==> src/rtl/vga_timing_gen.sv <==
// VGA raster timing: pixel-rate tick, registered h/v sync, active-video flag and pixel coordinates.
// Optional `VGA_FRAME_TICK_EN adds a registered once-per-frame pulse output frame_tick.
module vga_timing_gen #(
    parameter int   H_DISPLAY   = 640,
    parameter int   H_FRONT     = 16,
    parameter int   H_SYNC      = 96,
    parameter int   H_BACK      = 48,
    parameter int   V_DISPLAY   = 480,
    parameter int   V_FRONT     = 10,
    parameter int   V_SYNC      = 2,
    parameter int   V_BACK      = 33,
    parameter int   TICK_DIV    = 4,
    parameter logic SYNC_ACTIVE = 1'b0
) (
    input  logic       clk,
    input  logic       reset,
    output logic       hsync,
    output logic       vsync,
    output logic       video_on,
    output logic       p_tick,
    output logic [9:0] pixel_x,
    output logic [9:0] pixel_y
`ifdef VGA_FRAME_TICK_EN
    ,
    output logic       frame_tick
`endif
);

    localparam int H_TOTAL = H_DISPLAY + H_FRONT + H_SYNC + H_BACK;
    localparam int V_TOTAL = V_DISPLAY + V_FRONT + V_SYNC + V_BACK;
    localparam int DIV_W   = $clog2(TICK_DIV);

    localparam logic [DIV_W-1:0] DIV_LAST = DIV_W'(TICK_DIV - 1);
    localparam logic [9:0] H_LAST   = 10'(H_TOTAL - 1);
    localparam logic [9:0] V_LAST   = 10'(V_TOTAL - 1);
    localparam logic [9:0] H_DISP_C = 10'(H_DISPLAY);
    localparam logic [9:0] V_DISP_C = 10'(V_DISPLAY);
    localparam logic [9:0] HS_START = 10'(H_DISPLAY + H_FRONT);
    localparam logic [9:0] HS_END   = 10'(H_DISPLAY + H_FRONT + H_SYNC - 1);
    localparam logic [9:0] VS_START = 10'(V_DISPLAY + V_FRONT);
    localparam logic [9:0] VS_END   = 10'(V_DISPLAY + V_FRONT + V_SYNC - 1);

    logic [DIV_W-1:0] div_q, div_d;
    logic             tick_d;
    logic             p_tick_q;
    logic [9:0]       h_q, h_d;
    logic [9:0]       v_q, v_d;
    logic             hsync_q, hsync_d;
    logic             vsync_q, vsync_d;

    // Counters step in the clk where p_tick is high; sync is decoded from the next-state
    // counts so it updates on the same edge as pixel_x/pixel_y.
    always_comb begin
        tick_d = (div_q == DIV_LAST);
        div_d  = tick_d ? '0 : div_q + 1'b1;
        h_d    = h_q;
        v_d    = v_q;
        if (p_tick_q) begin
            if (h_q == H_LAST) begin
                h_d = '0;
                v_d = (v_q == V_LAST) ? '0 : v_q + 10'd1;
            end else begin
                h_d = h_q + 10'd1;
            end
        end
        hsync_d = ((h_d >= HS_START) && (h_d <= HS_END)) ? SYNC_ACTIVE : ~SYNC_ACTIVE;
        vsync_d = ((v_d >= VS_START) && (v_d <= VS_END)) ? SYNC_ACTIVE : ~SYNC_ACTIVE;
    end

    always_ff @(posedge clk or posedge reset) begin
        if (reset) begin
            div_q    <= '0;
            p_tick_q <= 1'b0;
            h_q      <= '0;
            v_q      <= '0;
            hsync_q  <= ~SYNC_ACTIVE;
            vsync_q  <= ~SYNC_ACTIVE;
        end else begin
            div_q    <= div_d;
            p_tick_q <= tick_d;
            h_q      <= h_d;
            v_q      <= v_d;
            hsync_q  <= hsync_d;
            vsync_q  <= vsync_d;
        end
    end

`ifdef VGA_FRAME_TICK_EN
    logic frame_tick_q;

    // Pulses alongside the p_tick whose end-of-clk edge wraps the raster to (0,0).
    always_ff @(posedge clk or posedge reset) begin
        if (reset) begin
            frame_tick_q <= 1'b0;
        end else begin
            frame_tick_q <= tick_d && (h_q == H_LAST) && (v_q == V_LAST);
        end
    end

    assign frame_tick = frame_tick_q;
`endif

    assign p_tick   = p_tick_q;
    assign hsync    = hsync_q;
    assign vsync    = vsync_q;
    assign pixel_x  = h_q;
    assign pixel_y  = v_q;
    assign video_on = (h_q < H_DISP_C) && (v_q < V_DISP_C);

endmodule

==> config.mk <==
export PLATFORM = asap7
export DESIGN_NAME = vga_timing_gen
export DESIGN_NICKNAME = d
export VERILOG_FILES = /design/src/rtl/vga_timing_gen.sv
export SDC_FILE = /design/constraint.sdc
export NUM_CORES = 1
export LEC_CHECK = 0
export BUFFER_PORTS_ARGS = -buffer_cell BUFx2_ASAP7_75t_R
export CAP_MARGIN = 10
export CORE_MARGIN = 2
export CORE_UTILIZATION = 53
export CORNER = TC
export DETAILED_ROUTE_END_ITERATION = 12
export GPL_TIMING_DRIVEN = 0
export PLACE_DENSITY = 0.89
export SYNTH_ARGS = -nofsm -noshare
export SYNTH_HDL_FRONTEND = slang
export SYNTH_SLANG_ARGS = --single-unit
==> constraint.sdc <==
# times in ps, capacitances in fF
create_clock -name clk -period 369 [get_ports clk]
set_input_delay 36.9 -clock clk [delete_from_list [all_inputs] [get_ports clk]]
set_output_delay 36.9 -clock clk [all_outputs]
set_load 5 [all_outputs]
Word-level counts from Yosys, hierarchy flattened --
Cells that the tools add are included.
Storage, ports and cells: register bits 25, word-level logic and storage cells 29
Cells by class: add/subtract/negate cells 3, $lt $le $gt $ge 6, equality and inequality tests 3, mux-type cells 8, reductions and logical operators 3
Operators by type and width (number):
- 10-bit 2-to-1 mux | 5
- 10-bit by 1-bit adder with 10-bit output (second input constant) | 2
- 10-bit equality test (second input constant) | 2
- 10-bit >= comparator (second input constant) | 1
- 10-bit by 9-bit >= comparator with 1-bit output (second input constant) | 1
- 10-bit <= comparator (second input constant) | 1
- 10-bit by 9-bit <= comparator with 1-bit output (second input constant) | 1
- 10-bit less-than comparator (second input constant) | 1
- 10-bit by 9-bit less-than comparator with 1-bit output (second input constant) | 1
- 1-bit logical AND | 3
- 2-bit by 1-bit adder with 2-bit output (second input constant) | 1
- 2-bit equality test (second input constant) | 1
- 1-bit 2-to-1 mux | 2
- 2-bit 2-to-1 mux | 1

Longest topological paths before layout --
Gate-level depths: netlist (run 1).
depth in word-level cells 7, depth in mapped cells 8, gate-level depth less buffers 6

Worst setup path after synthesis (run 1) --
OpenSTA, ideal clock, no wires.
path kind register to register, from register p_tick_q (netlist: p_tick), to register v_q[9] (netlist: pixel_y[9]), library setup time 23.3 ps, data arrival time 313.1 ps, slack 32.5 ps, stages on the path, launching flop included 8, path buffers 1, clock period less this slack 336.5 ps, path through DFFASRHQNx1 OR4x1 OR5x1 BUFx6f OR4x1 OR3x1 XNOR2x1 AOI21x1
On the way: cells in the longest elaborated chain, start to end 1
Ends and longest elaborated chain:
- from (decl) | line 45 | logic p_tick_q;
- from (signal assigned) | line 80 | p_tick_q <= tick_d;
- 10-bit 2-to-1 mux | line 58 | if (p_tick_q) begin
- net v_d[9] | line 47 | logic [9:0] v_q, v_d;
- to (signal assigned) | line 82 | v_q <= v_d;
- to (decl) | line 47
The timed path passes the listed nets, and every way through them passes these cells.

Worst setup path after layout (run 1) --
Same ends and word-level chain as after synthesis.

==> results of run 1 <==
==> routing by layer <==
metal,vias to the layer above,share of wire
M2,689,0.35
M3,80,0.51
M5,0,0.020
M6,0,0
M1,494,-
M4,14,0.12
M7,-,0
==> power by group <==
part	leakage [nW]	switching (mW)	internal, mW
registers	3.86	0	0.0479
logic	15.2	0.00338	0.000167
clock network	0.512	0.0234	0.0198
==> area by class of cell <==
type	instances	area share
sequential	25	0.403
tie	25	0.0466
tap	42	0.0521
multi-input combinational	66	0.313
timing repair buffer	29	0.0925
inverter	31	0.0577
buffer	4	0.0161
clock buffer	4	0.0180
==> metrics by stage <==
step | instances | hold WS [ps]
global route | 226 | 35.6
finish | 226 | 32.4
CTS | 222 | 34.3
detailed placement | 218 | 53.2
floorplan | 151 | 50.9
global placement | 218 | 52.3
==> final timing paths <==
kind,start,endpoint,depth (start not counted)
worst min-delay path,reset,div_q[1]$_DFF_PP0_,2
worst min register to register,div_q[0]$_DFF_PP0_,div_q[0]$_DFF_PP0_,0
worst max-delay path,p_tick$_DFF_PP0_,pixel_y[9]$_DFF_PP0_,7
max in group asynchronous,reset,hsync$_DFF_PP1_,2
min in group clk,div_q[0]$_DFF_PP0_,div_q[0]$_DFF_PP0_,0
worst max register to register,p_tick$_DFF_PP0_,pixel_y[9]$_DFF_PP0_,7
==> layout by cell type (no fill, tap or decap), types with 2 or more instances in the layout <==
cell and count:
AND3x1 3, AND4x1 4, AO21x1 3, AOI21x1 2, BUFx2 30, BUFx3 5
DFFASRHQNx1 25, INVx1 31, NAND2x1 2, NOR2x1 4, OA21x2 3, OAI21x1 5
OR2x2 3, OR3x1 11, OR4x1 5, OR5x1 4, TIEHIx1 25, XNOR2x2 10
XOR2x2 2
==> logic make-up (layout without fill, tap and decap cells) <==
kind of cell	Yosys count	after routing	share of synthesized area
compound gates	14	14	0.0807
xor+xnor	13	13	0.113
buf+inv	35	68	0.0932
flops	25	25	0.509
other cells	1	25	0.00235
simple gates	39	39	0.202
==> state kept, by name, summed over array words and instances, names as in the netlist <==
name / cells
pixel_x: 10
pixel_y: 10
div_q: 2
hsync: 1
p_tick: 1
vsync: 1
==> flow_summary.json, run 1 <==
{
  "synth.top_cells.by_count": "INVx1, DFFASRHQNx1, OR3x1, XNOR2x2",
  "end_kind": "flip-flop",
  "cts_root_buf": "BUFx2",
  "yosysMostFrequentCell": "INVx1",
  "dr_total_vias": 1277,
  "cts_buffers": 3,
  "clock_path_buffers": 2,
  "grt.overflow.total": 0,
  "yosys.area.top_type": "DFFASRHQNx1",
  "routabilityCongestion": 0.532,
  "outcome": "completed",
  "design_area_um2": 23.5,
  "post-cts-setup-buffers": 0,
  "h-tree-depth": 1,
  "cpMaxStageDelayCell": "DFFASRHQNx1",
  "ir_worst_vdd_mv": 3.76,
  "fin_crit_sh": 0.968,
  "ys.warnings.count": 1,
  "wl_m3_um": 176,
  "clock-sinks": 25,
  "io_pins": 26,
  "grt_pass1_vias": 1161,
  "place_ws_ps": 12.5,
  "synth.distinct_cells": 25,
  "hold_path.class": "input pin to asynchronous set/reset pin",
  "crit_top_cell": "OR4x1",
  "crit_type": "flip-flop to flip-flop",
  "drive_gt1_frac": 0.310,
  "grt_use_m4": 0.0246,
  "start_kind": "flip-flop",
  "fp.dieW_um": 9.93,
  "rrSetupSlack_ps": 12,
  "core_area_um2": 33.1,
  "placed_area_um2": 22.7,
  "track_usage": 0.0434,
  "die_area_um2": 98.5,
  "busiest_layer": "M2",
  "wl_per_cell_um": 1.53,
  "synth.area.top_cells": "DFFASRHQNx1, XNOR2x2, INVx1",
  "async_flop_share": 1.00,
  "nFillCells": 161,
  "skew_ps": 5.75,
  "clock_latency_ps": 50,
  "avgSynthCellArea_um2": 0.147,
  "path_cells": "OR4x1 -> OR5x1 -> BUFx6f -> OR4x1 -> OR3x1 -> XNOR2x1 -> AOI21x1",
  "finalPower_mw": 0.0946,
  "timing.slew.headroom": 0.349,
  "seq_area_um2": 9.48,
  "ys_seq_area_frac": 0.509,
  "final.setup.worst_slack_ps": 11.7,
  "maxCapViolCount": 0,
  "finalSetupViolCount": 0,
  "grt_max_degree": 26,
  "dp_hpwl_um": 272,
  "max_stage_delay_ps": 79,
  "syn_area_um2": 18.6,
  "crit_required_ps": 400,
  "numPortBuffers": 25,
  "slew_viol_final": 0,
  "grt_pass1_wl_um": 567,
  "yosysTopAreaCellShare": 0.509,
  "cp_top_family": "simple AND/OR/NAND/NOR gates",
  "hold_buffers": 0,
  "die_y_um": 9.93,
  "fin_setup_tns_ps": 0,
  "drc": 0,
  "rows": 21,
  "ys.flop_type": "DFFASRHQNx1",
  "wl_m4_um": 40,
  "m2_length_um": 121,
  "use_m2": 0.0899,
  "arrival_ps": 389,
  "cts_tree": "done",
  "n_antenna_cell": 0,
  "post-route-util": 0.710,
  "ys_ff_latch": 25,
  "rsz0062_at_grt": "false",
  "cts-resized-gates": 0,
  "path_max_fanout": 10,
  "drt.antenna.violating_nets": 0,
  "drt-total-wl_um": 345,
  "powerDensity_mw_per_mm2": 4030,
  "num-nets-final": 187,
  "final.min_clock_period_ps": 357,
  "hold_viol": 0,
  "use_m3": 0.0860,
  "worstMarginPinSlew_ps": 208,
  "multiInputGateArea_um2": 7.36,
  "clock.fmax_mhz": 2800,
  "path_buf_inv": 1,
  "viasPerCell": 5.65,
  "clk_pin_slew_ps": 42,
  "leakage_nw": 19.6,
  "area_growth_pct": 26.2,
  "drtPass1Iterations": 3,
  "synth_cells": 127,
  "initial_core_util": 0.563,
  "drtIter0Drc": 64
}
Note: power is estimated with default switching activity, not from simulation.
==> run 2, diff against run 1 <==
Settings changed: CTS_BUF_LIST set to BUFx8_ASAP7_75t_R BUFx16f_ASAP7_75t_R.
==> run 2 against run 1 <==
Net effect:
- non-clock buffer count fell by 4
- sequential share of layout area rose by 0.33 points
- register-to-register slack improved by 2 ps
- largest cell class unchanged
- highest routed layer unchanged
- clock skew fell by 3.7 ps
- wire length fell by 2.6%
- clock-buffer cell count fell by 1
- final cell count fell by 1.8%
- via count fell by 1.8%
- global-route usage fell by 0.078 points
- combinational power barely moved
- power rose by 11%
- core utilization fell by 0.57 points
==> flow_summary.json, run 2 (synthesized netlist as in run 1, its figures left out) <==
{
  "start_kind": "flip-flop",
  "fin_crit_sh": 0.963,
  "cpMaxStageDelayCell": "DFFASRHQNx1",
  "skew_ps": 2.02,
  "drtPass1Iterations": 3,
  "slew_viol_final": 0,
  "finalSetupViolCount": 0,
  "core_area_um2": 33.1,
  "place_inst": 218,
  "dp_hpwl_um": 272,
  "finalNonFillerCells": 222,
  "path_max_fanout": 10,
  "drtIter0Drc": 38,
  "use_m2": 0.0881,
  "dr_total_vias": 1254,
  "drc": 0,
  "arrival_ps": 383,
  "timing.slew.headroom": 0.347,
  "worstMarginPinSlew_ps": 209,
  "crit_required_ps": 397,
  "clock.fmax_mhz": 2810,
  "mostFrequentLayoutCell": "INVx1",
  "initial_core_util": 0.563,
  "busiest_layer": "M2",
  "startpoint": "p_tick$_DFF_PP0_",
  "cts_root_buf": "BUFx8",
  "rrSetupSlack_ps": 14,
  "grt.overflow.total": 0,
  "grt_pass1_wl_um": 560,
  "n_antenna_cell": 0,
  "post-cts-setup-buffers": 0,
  "crit_top_cell": "OR4x1",
  "powerDensity_mw_per_mm2": 4500,
  "clock_latency_ps": 46,
  "grt_pass1_vias": 1161,
  "ir_worst_vdd_mv": 3.63,
  "endpoint": "pixel_y[9]$_DFF_PP0_",
  "routabilityCongestion": 0.532,
  "hold_viol": 0,
  "h-tree-depth": 1,
  "fp.dieW_um": 9.93,
  "grt_max_degree": 26,
  "end_kind": "flip-flop",
  "rows": 21,
  "numPortBuffers": 25,
  "area_growth_pct": 25.1,
  "num-nets-final": 183,
  "clk_pin_slew_ps": 17,
  "io_pins": 26,
  "final.min_clock_period_ps": 355,
  "regToRegStartpoint": "p_tick$_DFF_PP0_",
  "clock-sinks": 25,
  "nFillCells": 164,
  "use_m3": 0.0851,
  "fin_setup_tns_ps": 0,
  "wl_per_cell_um": 1.51,
  "leakage_nw": 19.0,
  "clock_path_buffers": 2,
  "viasPerCell": 5.65,
  "grt_use_m4": 0.0246,
  "hold_path.class": "input pin to asynchronous set/reset pin",
  "die_y_um": 9.93,
  "maxCapViolCount": 0,
  "crit_type": "flip-flop to flip-flop",
  "hold_slack_ps": 40.2,
  "die_area_um2": 98.5,
  "hold_buffers": 0,
  "reg2reg_to": "pixel_y[9]$_DFF_PP0_",
  "drive_gt1_frac": 0.294,
  "cts_buffers": 3,
  "max_stage_delay_ps": 76,
  "final_cell_mix": "INVx1, BUFx2, DFFASRHQNx1, TIEHIx1, OR3x1",
  "drt.antenna.violating_nets": 0,
  "outcome": "completed",
  "r2r_cells": 7,
  "path_cells": "OR4x1 -> OR5x1 -> BUFx6f -> OR4x1 -> OR3x1 -> XNOR2x1 -> AOI21x1",
  "drt-total-wl_um": 336,
  "rsz0062_at_grt": "false",
  "cts_tree": "done",
  "track_usage": 0.0426,
  "cts-resized-gates": 0
}
-- run 2: cell types whose count changed in the layout (fill, tap and decap cells not counted), sizes merged --
cell,delta
BUF,-5
INV,+1
-- run 2: final cells by class --
| class | instances | area (µm²) | share of cell area |
|---|---|---|---|
| Buffer | 4 | 0.379 | 0.0163 |
| Clock buffer | 3 | 0.525 | 0.0225 |
| Clock inverter | 1 | 0.0583 | 0.00250 |
| Inverter | 31 | 1.36 | 0.0582 |
| Multi-Input combinational cell | 66 | 7.36 | 0.316 |
| Sequential cell | 25 | 9.48 | 0.407 |
| Tap cell | 42 | 1.22 | 0.0526 |
| Tie cell | 25 | 1.09 | 0.0469 |
| Timing Repair Buffer | 25 | 1.82 | 0.0782 |
-- run 2: report_power, final --
part	leakage, nW	total [mW]	internal [mW]	switching [mW]
combinational	14.4	0.00356	0.000167	0.00337
sequential	3.86	0.0485	0.0485	0
clock	0.767	0.0528	0.0285	0.0243
-- run 2: critical path: cells and delay by family, from the launching register on --
kind	cells	cell delay [ps]
and+or+nand+nor	4	194
AOI/OAI and AO/OA	1	14
xor gates and xnor gates	1	24
buffers and inverters	1	27
DFF	1	76
-- run 2: how the worst min path moves through the flow --
stage,startpoint,cells past startpoint,end
after floorplan,div_q[0]$_DFF_PP0_,0,div_q[0]$_DFF_PP0_
after global placement,div_q[0]$_DFF_PP0_,0,div_q[0]$_DFF_PP0_
after detailed placement,div_q[0]$_DFF_PP0_,0,div_q[0]$_DFF_PP0_
after CTS,reset,2,div_q[1]$_DFF_PP0_
after global routing,reset,2,div_q[1]$_DFF_PP0_
final,reset,2,div_q[1]$_DFF_PP0_
-- run 2: per-layer routing --
metal	up-vias	wire, µm
M1	486	-
M2	675	119
M3	79	168
M4	14	40
M5	0	7
M6	0	0
M7	-	0
-- run 2: per-stage QoR --
step / power, mW / util / setup WS, ps / area [µm²]
2_1_floorplan: 0.0528 / - / 32.5 / 19.7
3_3_place_gp: 0.0532 / 0.687 / 19.2 / 22.7
3_5_place_dp: 0.0533 / 0.687 / 12.5 / 22.7
4_1_cts: 0.105 / 0.705 / 14.2 / 23.3
5_1_grt: 0.108 / 0.705 / 2.40 / 23.3
6_report: 0.105 / 0.705 / 13.6 / 23.3
==> run 3, diff against run 2 <==
Settings changed: CORE_MARGIN 2 to 1.
Clock period 369 ps to 380 ps, I/O delays scaled along.
==> run 3 against run 2 <==
Net effect:
- sequential share of layout area did not move
- power fell by 2.9%
- design area did not move
- clock skew fell by 0.053 ps
- sequential power fell by 3%
- maximum frequency rose by 1.1%
- worst setup slack improved by 15 ps
- clock-buffer cell count did not move
- final cell count did not move
- clock power fell by 3%
==> flow_summary.json, run 3 (synthesized netlist as in run 1, its figures left out) <==
{
  "outcome": "completed",
  "numPortBuffers": 25,
  "place_inst": 218,
  "clock_latency_ps": 46,
  "die_y_um": 7.93,
  "grt_pass1_vias": 1226,
  "routabilityCongestion": 0.516,
  "seq_area_um2": 9.48,
  "post-route-util": 0.698,
  "fp.dieW_um": 7.93,
  "pwr-share-clk": 0.503,
  "design_area_um2": 23.3,
  "pwr-share-comb": 0.034,
  "place_ws_ps": 27.3,
  "crit_required_ps": 408,
  "internal_power_mw": 0.0749,
  "h-tree-depth": 1,
  "crit_type": "flip-flop to flip-flop",
  "clock.fmax_mhz": 2850,
  "end_kind": "flip-flop",
  "num-nets-final": 183,
  "leakage_nw": 19.0,
  "dp_hpwl_um": 243,
  "area_growth_pct": 25.1,
  "reg2reg_to": "pixel_y[9]$_DFF_PP0_",
  "start_kind": "flip-flop",
  "p_sw_frac": 0.264,
  "fin_crit_sh": 0.925,
  "rsz0062_at_grt": "false",
  "ir_worst_vdd_mv": 3.88,
  "drt-total-wl_um": 305,
  "drive_gt1_frac": 0.294,
  "maxCapViolCount": 0,
  "drtPass1Iterations": 2,
  "cts_buffers": 3,
  "cts_tree": "done",
  "hold_path.class": "input pin to asynchronous set/reset pin",
  "finalSetupViolCount": 0,
  "multiInputGateArea_um2": 7.36,
  "final.min_clock_period_ps": 351,
  "final_cell_mix": "INVx1, BUFx2, DFFASRHQNx1, TIEHIx1, OR3x1",
  "drt.antenna.violating_nets": 0,
  "arrival_ps": 379,
  "worstMarginPinSlew_ps": 211,
  "clock_path_buffers": 2,
  "core_area_um2": 33.4,
  "die_area_um2": 62.8,
  "r2r_cells": 7,
  "powerDensity_mw_per_mm2": 4370,
  "nFillCells": 178,
  "cts-resized-gates": 0,
  "hold_buffers": 0,
  "hold_viol": 0,
  "dr_total_vias": 1233,
  "mostFrequentLayoutCell": "INVx1",
  "placed_area_um2": 22.7,
  "initial_core_util": 0.558,
  "wl_per_cell_um": 1.37,
  "drtIter0Drc": 27,
  "finalNonFillerCells": 222,
  "slew_viol_final": 0,
  "track_usage": 0.0660,
  "grt_max_degree": 26,
  "grt_pass1_wl_um": 519,
  "timing.slew.headroom": 0.340,
  "finalPower_mw": 0.102,
  "clock-sinks": 25,
  "cts_root_buf": "BUFx8",
  "drc": 0,
  "fin_setup_tns_ps": 0,
  "path_max_fanout": 10,
  "startpoint": "pixel_x[0]$_DFF_PP0_",
  "grt.overflow.total": 0,
  "skew_ps": 1.97,
  "final.setup.worst_slack_ps": 28.6,
  "io_pins": 26,
  "regToRegStartpoint": "pixel_x[0]$_DFF_PP0_",
  "hold_slack_ps": 42.1,
  "rrSetupSlack_ps": 29,
  "p_seq_frac": 0.462,
  "viasPerCell": 5.55,
  "post-cts-setup-buffers": 0,
  "switchingPower_mw": 0.0269,
  "n_antenna_cell": 0,
  "clk_pin_slew_ps": 17,
  "rows": 21
}
run 3: cell counts in the layout (fill, tap and decap cells not counted):
No cell type changed its count.
run 3: worst max-delay path, cell delays in order, from the launching register on:
cell and delay, ps:
DFFASRHQNx1 76, OR4x1 47, OR5x1 53, BUFx6f 26
OR4x1 52, OR3x1 38, XNOR2x1 24, AOI21x1 14
run 3: power groups by stage:
stage | sequential, mW | combinational [mW] | clock (mW)
4_1_cts | 0.0471 | 0.00340 | 0.0520
5_1_grt | 0.0470 | 0.00384 | 0.0544
3_3_place_gp | 0.0483 | 0.00337 | 0
2_1_floorplan | 0.0483 | 0.00297 | 0
6_report | 0.0471 | 0.00347 | 0.0513
3_5_place_dp | 0.0483 | 0.00340 | 0
run 3: area by class of cell:
type,instances,share of cell area
sequential,25,0.407
multi-input combinational,66,0.316
timing repair buffer,25,0.0782
inverter,31,0.0582
tap,42,0.0526
tie,25,0.0469
clock buffer,3,0.0225
buffer,4,0.0163
clock inverter,1,0.00250
run 3: worst max-delay path by stage:
stage	depth (start not counted)	end
after floorplan	7	pixel_y[9]$_DFF_PP0_
after detailed placement	7	pixel_y[9]$_DFF_PP0_
after CTS	7	pixel_y[9]$_DFF_PP0_
after global placement	7	pixel_y[9]$_DFF_PP0_
after global routing	7	pixel_y[9]$_DFF_PP0_
final	7	pixel_y[9]$_DFF_PP0_
run 3: layer usage:
| layer | GRT usage | wire length, µm |
|---|---|---|
| M4 | 0.0241 | 29 |
| M3 | 0.134 | 156 |
| M2 | 0.139 | 107 |
| M7 | 0 | 0 |
| M5 | 0.0271 | 12 |
| M6 | 0 | 0 |
